--- src/rtl/des_pkg.sv ---
// Shared DES tables, permutation helpers and FSM state type.
package des_pkg;

    typedef enum logic [1:0] {IDLE, RUN, DONE} state_t;

    localparam int IP_T [64] = '{
        58,50,42,34,26,18,10,2, 60,52,44,36,28,20,12,4,
        62,54,46,38,30,22,14,6, 64,56,48,40,32,24,16,8,
        57,49,41,33,25,17,9,1,  59,51,43,35,27,19,11,3,
        61,53,45,37,29,21,13,5, 63,55,47,39,31,23,15,7};

    localparam int FP_T [64] = '{
        40,8,48,16,56,24,64,32, 39,7,47,15,55,23,63,31,
        38,6,46,14,54,22,62,30, 37,5,45,13,53,21,61,29,
        36,4,44,12,52,20,60,28, 35,3,43,11,51,19,59,27,
        34,2,42,10,50,18,58,26, 33,1,41,9,49,17,57,25};

    localparam int E_T [48] = '{
        32,1,2,3,4,5,     4,5,6,7,8,9,       8,9,10,11,12,13,    12,13,14,15,16,17,
        16,17,18,19,20,21, 20,21,22,23,24,25, 24,25,26,27,28,29, 28,29,30,31,32,1};

    localparam int P_T [32] = '{
        16,7,20,21,29,12,28,17, 1,15,23,26,5,18,31,10,
        2,8,24,14,32,27,3,9,    19,13,30,6,22,11,4,25};

    localparam int PC1_T [56] = '{
        57,49,41,33,25,17,9,1,  58,50,42,34,26,18,10,2,
        59,51,43,35,27,19,11,3, 60,52,44,36,
        63,55,47,39,31,23,15,7, 62,54,46,38,30,22,14,6,
        61,53,45,37,29,21,13,5, 28,20,12,4};

    localparam int PC2_T [48] = '{
        14,17,11,24,1,5,   3,28,15,6,21,10,   23,19,12,4,26,8,   16,7,27,20,13,2,
        41,52,31,37,47,55, 30,40,51,45,33,48, 44,49,39,56,34,53, 46,42,50,36,29,32};

    // Right-rotation amount before round n (index n-1); K16 comes straight from PC1.
    localparam int SHIFT_DEC [16] = '{0,1,2,2,2,2,2,2,1,2,2,2,2,2,2,1};

    // S-boxes flattened as row*16 + column.
    localparam int SBOX [8][64] = '{
        '{14,4,13,1,2,15,11,8,3,10,6,12,5,9,0,7,    0,15,7,4,14,2,13,1,10,6,12,11,9,5,3,8,
          4,1,14,8,13,6,2,11,15,12,9,7,3,10,5,0,    15,12,8,2,4,9,1,7,5,11,3,14,10,0,6,13},
        '{15,1,8,14,6,11,3,4,9,7,2,13,12,0,5,10,    3,13,4,7,15,2,8,14,12,0,1,10,6,9,11,5,
          0,14,7,11,10,4,13,1,5,8,12,6,9,3,2,15,    13,8,10,1,3,15,4,2,11,6,7,12,0,5,14,9},
        '{10,0,9,14,6,3,15,5,1,13,12,7,11,4,2,8,    13,7,0,9,3,4,6,10,2,8,5,14,12,11,15,1,
          13,6,4,9,8,15,3,0,11,1,2,12,5,10,14,7,    1,10,13,0,6,9,8,7,4,15,14,3,11,5,2,12},
        '{7,13,14,3,0,6,9,10,1,2,8,5,11,12,4,15,    13,8,11,5,6,15,0,3,4,7,2,12,1,10,14,9,
          10,6,9,0,12,11,7,13,15,1,3,14,5,2,8,4,    3,15,0,6,10,1,13,8,9,4,5,11,12,7,2,14},
        '{2,12,4,1,7,10,11,6,8,5,3,15,13,0,14,9,    14,11,2,12,4,7,13,1,5,0,15,10,3,9,8,6,
          4,2,1,11,10,13,7,8,15,9,12,5,6,3,0,14,    11,8,12,7,1,14,2,13,6,15,0,9,10,4,5,3},
        '{12,1,10,15,9,2,6,8,0,13,3,4,14,7,5,11,    10,15,4,2,7,12,9,5,6,1,13,14,0,11,3,8,
          9,14,15,5,2,8,12,3,7,0,4,10,1,13,11,6,    4,3,2,12,9,5,15,10,11,14,1,7,6,0,8,13},
        '{4,11,2,14,15,0,8,13,3,12,9,7,5,10,6,1,    13,0,11,7,4,9,1,10,14,3,5,12,2,15,8,6,
          1,4,11,13,12,3,7,14,10,15,6,8,0,5,9,2,    6,11,13,8,1,4,10,7,9,5,0,15,14,2,3,12},
        '{13,2,8,4,6,15,11,1,10,9,3,14,5,0,12,7,    1,15,13,8,10,3,7,4,12,5,6,11,0,14,9,2,
          7,11,4,1,9,12,14,2,0,6,10,13,15,3,5,8,    2,1,14,7,4,10,8,13,15,12,9,0,3,5,6,11}};

    // Output bit i takes input bit TABLE[i-1]; bit 1 is the MSB throughout.
    function automatic logic [1:64] ip_perm(input logic [1:64] x);
        logic [1:64] y;
        for (int i = 0; i < 64; i++) y[i+1] = x[IP_T[i]];
        return y;
    endfunction

    function automatic logic [1:64] fp_perm(input logic [1:64] x);
        logic [1:64] y;
        for (int i = 0; i < 64; i++) y[i+1] = x[FP_T[i]];
        return y;
    endfunction

    function automatic logic [1:48] e_expand(input logic [1:32] x);
        logic [1:48] y;
        for (int i = 0; i < 48; i++) y[i+1] = x[E_T[i]];
        return y;
    endfunction

    function automatic logic [1:32] p_perm(input logic [1:32] x);
        logic [1:32] y;
        for (int i = 0; i < 32; i++) y[i+1] = x[P_T[i]];
        return y;
    endfunction

    function automatic logic [1:56] pc1_perm(input logic [1:64] x);
        logic [1:56] y;
        for (int i = 0; i < 56; i++) y[i+1] = x[PC1_T[i]];
        return y;
    endfunction

    function automatic logic [1:48] pc2_perm(input logic [1:56] x);
        logic [1:48] y;
        for (int i = 0; i < 48; i++) y[i+1] = x[PC2_T[i]];
        return y;
    endfunction

    // Eight 6-to-4 lookups; row from the outer bits, column from the inner four.
    function automatic logic [1:32] sbox_sub(input logic [1:48] x);
        logic [1:32] y;
        logic [5:0]  b;
        int          idx;
        for (int j = 0; j < 8; j++) begin
            b   = x[6*j+1 +: 6];
            idx = int'({b[5], b[0]}) * 16 + int'(b[4:1]);
            y[4*j+1 +: 4] = 4'(SBOX[j][idx]);
        end
        return y;
    endfunction

endpackage

--- src/rtl/des_dec_round.sv ---
// One combinational DES decryption round: reverse key-schedule step plus Feistel update.
module des_dec_round
    import des_pkg::*;
(
    input  logic [1:32] l,
    input  logic [1:32] r,
    input  logic [1:28] c,
    input  logic [1:28] d,
    input  logic [1:0]  shift,
    output logic [1:32] l_next,
    output logic [1:32] r_next,
    output logic [1:28] c_next,
    output logic [1:28] d_next
);

    logic [1:48] subkey;

    // Walk the key schedule backwards: rotate C and D right by 0, 1 or 2.
    always_comb begin
        c_next = c;
        d_next = d;
        case (shift)
            2'd1: begin
                c_next = {c[28], c[1:27]};
                d_next = {d[28], d[1:27]};
            end
            2'd2: begin
                c_next = {c[27:28], c[1:26]};
                d_next = {d[27:28], d[1:26]};
            end
            default: ;
        endcase
    end

    assign subkey = pc2_perm({c_next, d_next});
    assign l_next = r;
    assign r_next = l ^ p_perm(sbox_sub(e_expand(r) ^ subkey));

endmodule

--- src/rtl/des_decrypt_iter.sv ---
// Iterative DES decryption core with valid/ready handshakes on both sides.
module des_decrypt_iter
    import des_pkg::*;
#(
    parameter int ROUNDS_PER_CYCLE = 1
) (
    input  logic        clk,
    input  logic        rst_n,
    input  logic        in_valid,
    output logic        in_ready,
    input  logic [1:64] in_data,
    input  logic [1:64] in_key,
    output logic        out_valid,
    input  logic        out_ready,
    output logic [1:64] out_data
);

    if (ROUNDS_PER_CYCLE != 1 && ROUNDS_PER_CYCLE != 2 && ROUNDS_PER_CYCLE != 4 &&
        ROUNDS_PER_CYCLE != 8 && ROUNDS_PER_CYCLE != 16) begin : g_bad_rpc
        $error("ROUNDS_PER_CYCLE must be 1, 2, 4, 8 or 16");
    end

    localparam int         R    = ROUNDS_PER_CYCLE;
    localparam logic [4:0] STEP = 5'(ROUNDS_PER_CYCLE);

    state_t      state;
    logic [4:0]  cnt;
    logic [1:32] l_reg, r_reg;
    logic [1:28] c_reg, d_reg;

    logic [1:32] l_ch [0:R];
    logic [1:32] r_ch [0:R];
    logic [1:28] c_ch [0:R];
    logic [1:28] d_ch [0:R];
    logic [1:64] ip_in;
    logic [1:56] pc1_key;

    assign ip_in    = ip_perm(in_data);
    assign pc1_key  = pc1_perm(in_key);
    assign in_ready = (state == IDLE);

    assign l_ch[0] = l_reg;
    assign r_ch[0] = r_reg;
    assign c_ch[0] = c_reg;
    assign d_ch[0] = d_reg;

    // Round chain; round index is the counter plus position in the chain.
    for (genvar k = 0; k < R; k++) begin : g_round
        logic [3:0] idx;
        assign idx = cnt[3:0] + 4'(k);
        des_dec_round u_round (
            .l      (l_ch[k]),
            .r      (r_ch[k]),
            .c      (c_ch[k]),
            .d      (d_ch[k]),
            .shift  (2'(SHIFT_DEC[idx])),
            .l_next (l_ch[k+1]),
            .r_next (r_ch[k+1]),
            .c_next (c_ch[k+1]),
            .d_next (d_ch[k+1])
        );
    end

    // Control FSM and datapath registers: load, iterate, hold result until taken.
    always_ff @(posedge clk or negedge rst_n) begin
        if (!rst_n) begin
            state     <= IDLE;
            cnt       <= '0;
            l_reg     <= '0;
            r_reg     <= '0;
            c_reg     <= '0;
            d_reg     <= '0;
            out_valid <= 1'b0;
            out_data  <= '0;
        end else begin
            case (state)
                IDLE: if (in_valid) begin
                    l_reg <= ip_in[1:32];
                    r_reg <= ip_in[33:64];
                    c_reg <= pc1_key[1:28];
                    d_reg <= pc1_key[29:56];
                    cnt   <= '0;
                    state <= RUN;
                end
                RUN: begin
                    l_reg <= l_ch[R];
                    r_reg <= r_ch[R];
                    c_reg <= c_ch[R];
                    d_reg <= d_ch[R];
                    cnt   <= cnt + STEP;
                    if (cnt + STEP == 5'd16) begin
                        // Final swap folded into the FP operand order.
                        out_data  <= fp_perm({r_ch[R], l_ch[R]});
                        out_valid <= 1'b1;
                        state     <= DONE;
                    end
                end
                DONE: if (out_ready) begin
                    out_valid <= 1'b0;
                    state     <= IDLE;
                end
                default: state <= IDLE;
            endcase
        end
    end

endmodule

--- config.mk ---
export PLATFORM = ihp-sg13g2
export DESIGN_NAME = des_decrypt_iter
export DESIGN_NICKNAME = d
export VERILOG_FILES = /design/src/rtl/des_pkg.sv /design/src/rtl/des_dec_round.sv /design/src/rtl/des_decrypt_iter.sv
export SDC_FILE = /design/constraint.sdc
export NUM_CORES = 1
export LEC_CHECK = 0
export BUFFER_PORTS_ARGS = -buffer_cell sg13g2_buf_2
export CAP_MARGIN = 20
export CORE_MARGIN = 20
export CORE_UTILIZATION = 40
export DETAILED_ROUTE_END_ITERATION = 6
export GPL_TIMING_DRIVEN = 0
export HOLD_SLACK_MARGIN = 0.02
export SYNTH_ARGS = -nofsm -noshare
export SYNTH_HDL_FRONTEND = slang
export SYNTH_SLANG_ARGS = --single-unit
--- constraint.sdc ---
create_clock -name clk -period 2.6 [get_ports clk]
set_clock_uncertainty 0.2 [all_clocks]
set_input_delay 0.26 -clock clk [delete_from_list [all_inputs] [get_ports clk]]
set_output_delay 0.26 -clock clk [all_outputs]
set_load 0.01 [all_outputs]
==> results of run 1 <==
## cell usage in the layout, fill, tap and decap left out, types with 46 or more instances in the layout
| cell | count |
|---|---|
| nor2_1 | 116 |
| a221oi_1 | 137 |
| buf_1 | 503 |
| inv_1 | 70 |
| a22oi_1 | 151 |
| a21o_1 | 46 |
| nand3_1 | 99 |
| nor3_1 | 69 |
| buf_16 | 122 |
| a21oi_1 | 103 |
| o21ai_1 | 329 |
| buf_2 | 346 |
| dlygate4sd3_1 | 81 |
| xnor2_1 | 62 |
| dfrbpq_1 | 188 |
| and2_1 | 73 |
| buf_8 | 140 |
| nand2_1 | 200 |
| buf_4 | 48 |
## worst max-delay path by stage
stage	endpoint	slack [ps]	depth (start not counted)
floorplan	r_reg[26]$_DFFE_PN0P_	310	18
global placement	r_reg[24]$_DFFE_PN0P_	-620	17
detailed placement	r_reg[24]$_DFFE_PN0P_	-2000	22
CTS	r_reg[24]$_DFFE_PN0P_	-570	22
global route	out_data[16]$_DFFE_PN0P_	-700	21
finish	r_reg[24]$_DFFE_PN0P_	-680	21
## cell families (layout without fill, tap and decap cells)
logic type	count (synthesis)	in the layout
compound gates	800	800
xor+xnor	98	98
buf+inv	438	1315
flops	192	192
mux	44	44
simple gates	791	791
## cell usage after synthesis, drive strengths merged, types with 47 or more instances
library cell / instances
a221oi: 137
buf: 363
nand2: 217
nand3: 99
inv: 75
and2: 86
a21oi: 136
o21ai: 329
a21o: 47
nor2b: 49
nor3: 82
xnor2: 62
a22oi: 151
nor2: 139
dfrbpq: 192
## area by class of cell
cell class,instances,area share
Buffer,341,0.0944
Clock buffer,49,0.0488
Inverter,75,0.00973
Multi-Input combinational cell,1733,0.396
Sequential cell,192,0.207
Timing Repair Buffer,850,0.244
## repair_timing
item | 4_1_cts | 5_1_grt
hold endpoints to repair | 65 | 17
pin swaps | 212 | 188
hold buffers | 64 | 17
endpoints found under the setup margin | 104 | 77
setup buffers | 253 | 111
gates resized for setup | 488 | 178
## layer usage
metal	track usage	vias up
Metal2	0.355	11100
Metal3	0.244	2577
Metal4	0.0421	259
Metal1	-	10200
Metal5	0.00968	-
## per-stage QoR
stage / area [µm²] / worst slack [ps] / std cells
after floorplan: 31500 / 308 / 2363
after global placement: 33200 / -616 / 2551
after detailed placement: 34900 / -2000 / 2783
after CTS: 43500 / -569 / 3132
after global routing: 45500 / -697 / 3240
final: 45500 / -681 / 3240
## critical path, cell delays in order, from the launching register on
cell	delay, ps
dfrbpq_2	210
buf_16	90
buf_8	80
nor4_2	200
buf_8	130
buf_1	90
buf_8	90
buf_8	90
buf_8	80
buf_8	90
a221oi_1	90
buf_2	120
xnor2_1	110
buf_2	120
buf_4	120
nor2_1	60
a221oi_1	180
o21ai_1	100
a221oi_1	500
xnor2_1	200
buf_2	140
a22oi_1	70
==> flow_summary_export.csv, run 1 <==
group,metric,value,unit
timing,whs,50.8,ps
floorplan,die-area,0.103,mm²
logic_synthesis,postSynthNetCount,2495,
grt,antenna_found_initial,0,
worst_setup_path,r2r-end,"r_reg[24]$_DFFE_PN0P_",
cells_and_area,drive_above_1_share,0.245,
timing,tns,-26610,ps
floorplan,start_util,0.408,
cells_and_area,antenna_cells,0,
detailed_routing,metal4WireLength,21400,µm
logic_synthesis,avgSynthCellArea,13.3,µm²
detailed_routing,drt-total-wl,134000,µm
worst_setup_path,path_max_fanout,8,
timing,setup_ws,-681,ps
placed_design,port_buffers,188,
worst_setup_path,crit_type,"register to register",
floorplan,die_y,321,µm
clock_network,htree_levels,5,
clock_network,ctsRootBufferMaster,"buf_16",
logic_synthesis,yosysWarnings,1,
grt,grt_pass1_vias,21600,
logic_synthesis,synth_compound_area_frac,0.268,
placed_design,hpwl,97700,µm
detailed_routing,wl_metal2,53400,µm
worst_hold_path,hp-start,"in_data[1]",
detailed_routing,drt_iter0_markers,2754,
outcome,status,"finished, violations left",
job,max_cap_viol_count,0,
worst_setup_path,start_kind,"register",
timing,worstMarginPinSlew,597,ps
logic_synthesis,yosysTopAreaCellShare,0.298,
cells_and_area,multi_input_area,0.0180,mm²
cells_and_area,syn_to_final_growth,44.4,%
clock_network,path_clk_slew,20,ps
logic_synthesis,synth_cell_type_count,40,
worst_setup_path,crit_start,"cnt[1]$_DFFE_PN0P_",
floorplan,io_pins,198,
timing,drv_slew,0,
timing,slew_headroom,0.762,
grt,grt_pass1_wl,181000,µm
worst_setup_path,worstPathArrival,3260,ps
detailed_routing,num_vias,24200,
floorplan,rows,73,
logic_synthesis,synth.area.top_cells,"dfrbpq_1 (30%), o21ai_1 (9.5%), a221oi_1 (6.3%), a22oi_1 (5.2%), nand2_1 (4.9%)",
logic_synthesis,synth_comb_area_leader,"compound AO/OA/AOI/OAI gates",
logic_synthesis,ys_seq_area_frac,0.298,
detailed_routing,antenna_left,0,
cells_and_area,largest_reg_flops,64,
cells_and_area,final_nets,3374,
grt,grt_usage,0.159,
timing,drv_fanout,1,
logic_synthesis,synth-xor-area-share,0.0451,
worst_hold_path,min_path_cells,3,
floorplan,core_area,0.0774,mm²
cells_and_area,seq_area,0.00941,mm²
detailed_routing,highest_layer,"Metal5",
logic_synthesis,synthCells,2363,
detailed_routing,metal3WireLength,55700,µm
clock_network,numCtsBuffers,49,
worst_setup_path,rr_startpoint,"cnt[1]$_DFFE_PN0P_",
detailed_routing,post_drt_wl_per_cell,41.3,µm
worst_setup_path,reg2regPathDepth,21,
timing,post-route-period-util,1.26,
floorplan,die_w,321,µm
logic_synthesis,synthSimpleGateAreaFrac,0.216,
logic_synthesis,netlist.top_cell.by_area,"dfrbpq_1",
timing,finalHoldViolCount,0,
detailed_routing,viasPerCell,7.46,
timing,setup_viol,60,
clock_network,clock_latency,310,ps
detailed_routing,remaining_drc_errors,0,
logic_synthesis,synthFlopType,"dfrbpq_1",
placed_design,globalplace.congestion,0.584,
worst_setup_path,ff2ff_setup_slack,-680,ps
logic_synthesis,synthMuxAreaShare,0.0260,
cells_and_area,fill_cells,3895,
timing,fmax,305,MHz
worst_hold_path,holdPathEnd,"r_reg[8]$_DFFE_PN0P_",
detailed_routing,drtPass1Iterations,6,
worst_hold_path,min_path_type,"input port to register",
worst_setup_path,required,2580,ps
timing,min_period,3280,ps
cells_and_area,utilization,0.588,
worst_setup_path,crit_path_end_kind,"register",
grt,grt_max_degree,17,
clock_network,clockBufferDepth,3,
clock_network,cts.sinks,192,
floorplan,nWellTaps,0,
outcome,violations,"fanout limit, setup timing",
timing,rsz0062_at_grt,"yes",
grt,grt.overflow.total,0,
logic_synthesis,synth_area,0.0315,mm²
logic_synthesis,ys_ff_latch,192,
clock_network,cts_tree,"built",
Power of run 1 is not shown: default switching activity piles up to over one toggle a cycle in this logic, so the estimate is an artifact.
==> inputs of run 2 (changes only) <==
Settings changed: CTS_BUF_LIST from default to sg13g2_buf_16, SYNTH_HIERARCHICAL from default to 1.
==> flow_summary_export.csv, run 2 <==
group,metric,value,unit
worst_setup_path,crit_start,"cnt[0]$_DFFE_PN0P_",
clock_network,ctsRootBufferMaster,"buf_16",
clock_network,cts.sinks,192,
logic_synthesis,synth_cell_type_count,35,
floorplan,start_util,0.405,
detailed_routing,post_drt_wl_per_cell,38.6,µm
floorplan,io_pins,198,
timing,finalHoldViolCount,0,
floorplan,die_y,311,µm
timing,setup_ws,-476,ps
cells_and_area,antenna_cells,0,
worst_setup_path,cp_num_buf_inv,7,
logic_synthesis,synth_common_cells,"mux2_1 (456), dfrbpq_1 (192), o21ai_1 (162), nor2_1 (113), xnor2_1 (99)",
logic_synthesis,postSynthNetCount,1890,
timing,slew_headroom,0.820,
placed_design,globalplace.congestion,0.545,
timing,min_period,3080,ps
clock_network,cts_tree,"built",
floorplan,rows,71,
cells_and_area,fill_cells,3556,
logic_synthesis,synthFlopType,"dfrbpq_1",
worst_setup_path,slowest_delay,380,ps
worst_setup_path,worstPathArrival,3060,ps
placed_design,hpwl,67400,µm
worst_setup_path,cp_top_family,"compound AO/OA/AOI/OAI gates",
detailed_routing,antenna_left,0,
logic_synthesis,yosysWarnings,4,
worst_setup_path,rr_startpoint,"cnt[0]$_DFFE_PN0P_",
logic_synthesis,synth_area,0.0294,mm²
cells_and_area,largest_reg_flops,64,
detailed_routing,drtPass1Iterations,6,
clock_network,path_clk_slew,20,ps
floorplan,core_area,0.0727,mm²
floorplan,die_w,311,µm
timing,setup_viol,64,
worst_setup_path,reg2regPathDepth,20,
logic_synthesis,ys_seq_area_frac,0.320,
grt,grt.overflow.total,0,
logic_synthesis,synth.area.top_cells,"dfrbpq_1 (32%), mux2_1 (28%), o21ai_1 (5.0%), xnor2_1 (4.9%), xor2_1 (2.8%)",
worst_hold_path,min_path_type,"input port to register",
grt,grt_usage,0.127,
cells_and_area,drive_above_1_share,0.283,
timing,drv_slew,0,
logic_synthesis,yosysTopAreaCellShare,0.320,
cells_and_area,syn_to_final_growth,40.9,%
grt,grt_max_degree,17,
worst_setup_path,r2r-end,"r_reg[3]$_DFFE_PN0P_",
clock_network,htree_levels,5,
worst_setup_path,crit_type,"register to register",
grt,antenna_found_initial,0,
outcome,violations,"fanout limit, setup timing",
worst_hold_path,min_path_cells,3,
placed_design,placed_cells,2117,
timing,rsz0062_at_grt,"yes",
worst_setup_path,crit_path_end_kind,"register",
worst_setup_path,required,2580,ps
cells_and_area,mostFrequentLayoutCells,"mux2_1 (417), buf_1 (399), buf_2 (350)",
cells_and_area,final_nets,2715,
detailed_routing,viasPerCell,7.07,
worst_setup_path,cp_slowest_cell,"a221oi_1",
detailed_routing,num_vias,18200,
worst_setup_path,path_max_fanout,8,
detailed_routing,remaining_drc_errors,0,
floorplan,nWellTaps,0,
timing,fmax,325,MHz
worst_setup_path,cp_num_cells,20,
detailed_routing,drt-total-wl,99600,µm
clock_network,clockBufferDepth,3,
logic_synthesis,ys_ff_latch,192,
worst_setup_path,worstPathCellList,"and3_1, a22oi_1, buf_2, buf_16, buf_16, buf_16, mux2_1, mux2_2, xnor2_1, buf_2, buf_8, buf_2, nor2_2, nor3_1, o21ai_1, o21ai_1, a221oi_1, xnor2_1, mux2_1, mux2_1",
job,max_cap_viol_count,0,
placed_design,port_buffers,189,
timing,whs,52.0,ps
clock_network,clock_latency,300,ps
clock_network,numCtsBuffers,49,
logic_synthesis,synthCells,1758,
logic_synthesis,avgSynthCellArea,16.7,µm²
timing,drv_fanout,1,
grt,grt_pass1_wl,140000,µm
logic_synthesis,netlist.top_cell.by_area,"dfrbpq_1",
worst_setup_path,ff2ff_setup_slack,-480,ps
timing,post-route-period-util,1.18,
worst_setup_path,crit_end,"r_reg[3]$_DFFE_PN0P_",
worst_setup_path,start_kind,"register",
floorplan,die-area,0.0968,mm²
logic_synthesis,synth.most_common_cell,"mux2_1",
outcome,status,"finished, violations left",
detailed_routing,drt_iter0_markers,1710,
timing,worstMarginPinSlew,452,ps
cells_and_area,layout_commonest_cell,"mux2_1",
grt,grt_pass1_vias,17200,
cells_and_area,instances_no_fill,2581,
[run 2: changes by cell type after synthesis, moves of 37 or more]
cell	delta
a21oi_1	-43
xnor2_1	+37
nand3_1	-50
a221oi_1	-93
mux2_1	+413
buf_1	-111
nand2_1	-131
a22oi_1	-112
nor2b_1	-44
o21ai_1	-167
inv_1	-64
and2_1	-77
[run 2: cells by family after synthesis]
group	count (synthesis)	synth area share
buf+inv	207	0.0820
compound gates	355	0.122
xor+xnor	156	0.0770
flops	192	0.320
mux	468	0.290
simple gates	380	0.109
[run 2: worst register-to-register path, stage delays in order (launching register included)]
cell and delay, ps:
dfrbpq_2 200, and3_1 90, a22oi_1 70, buf_2 120, buf_16 100, buf_16 80, buf_16 70, mux2_1 170
mux2_2 180, xnor2_1 120, buf_2 110, buf_8 90, buf_2 110, nor2_2 100, nor3_1 60, o21ai_1 170
o21ai_1 110, a221oi_1 380, xnor2_1 190, mux2_1 140, mux2_1 90
[run 2: metal layers]
metal	GRT usage	vias to the layer above	routed length, µm
Metal2	0.311	8606	46400
Metal5	0.00168	-	457
Metal4	0.0282	53	12800
Metal1	-	8086	-
Metal3	0.183	1504	39900
[run 2: timing repair]
action | CTS | global route
hold buffers | 47 | 0
resized for setup | 455 | 80
pin swaps | 197 | 125
setup buffers | 333 | 57
endpoints found under the setup margin | 77 | 72
cloned | 0 | 0
hold endpoints to repair | 48 | 0
[run 2: cell type report]
cell class                 count  area (µm²)  share of cell area
buffer                       191        2690              0.0649
sequential                   192        9410               0.227
timing repair buffer         781        8930               0.216
clock buffer                  49        2220              0.0537
multi-input combinational   1359       18100               0.437
inverter                       9        49.0             0.00118
[run 2: worst min path at each step]
stage | end | from
2_1_floorplan | out_valid$_DFFE_PN0P_ | out_valid$_DFFE_PN0P_
3_3_place_gp | out_valid$_DFFE_PN0P_ | out_valid$_DFFE_PN0P_
3_5_place_dp | out_valid$_DFFE_PN0P_ | out_valid$_DFFE_PN0P_
4_1_cts | d_reg[11]$_DFFE_PN0P_ | in_key[46]
5_1_grt | c_reg[15]$_DFFE_PN0P_ | in_key[10]
6_report | l_reg[2]$_DFFE_PN0P_ | in_data[50]
[run 2: metrics by stage]
step	utilization	setup TNS (ps)	worst slack (ps)	instance area, µm²
floorplan	-	0	20.0	29400
global placement	0.428	-117210	-604	31100
detailed placement	0.445	-75560	-1610	32400
CTS	0.558	-19880	-461	40500
global route	0.570	-27420	-592	41400
finish	0.570	-19290	-476	41400
Power of run 2 is left out for the same reason.
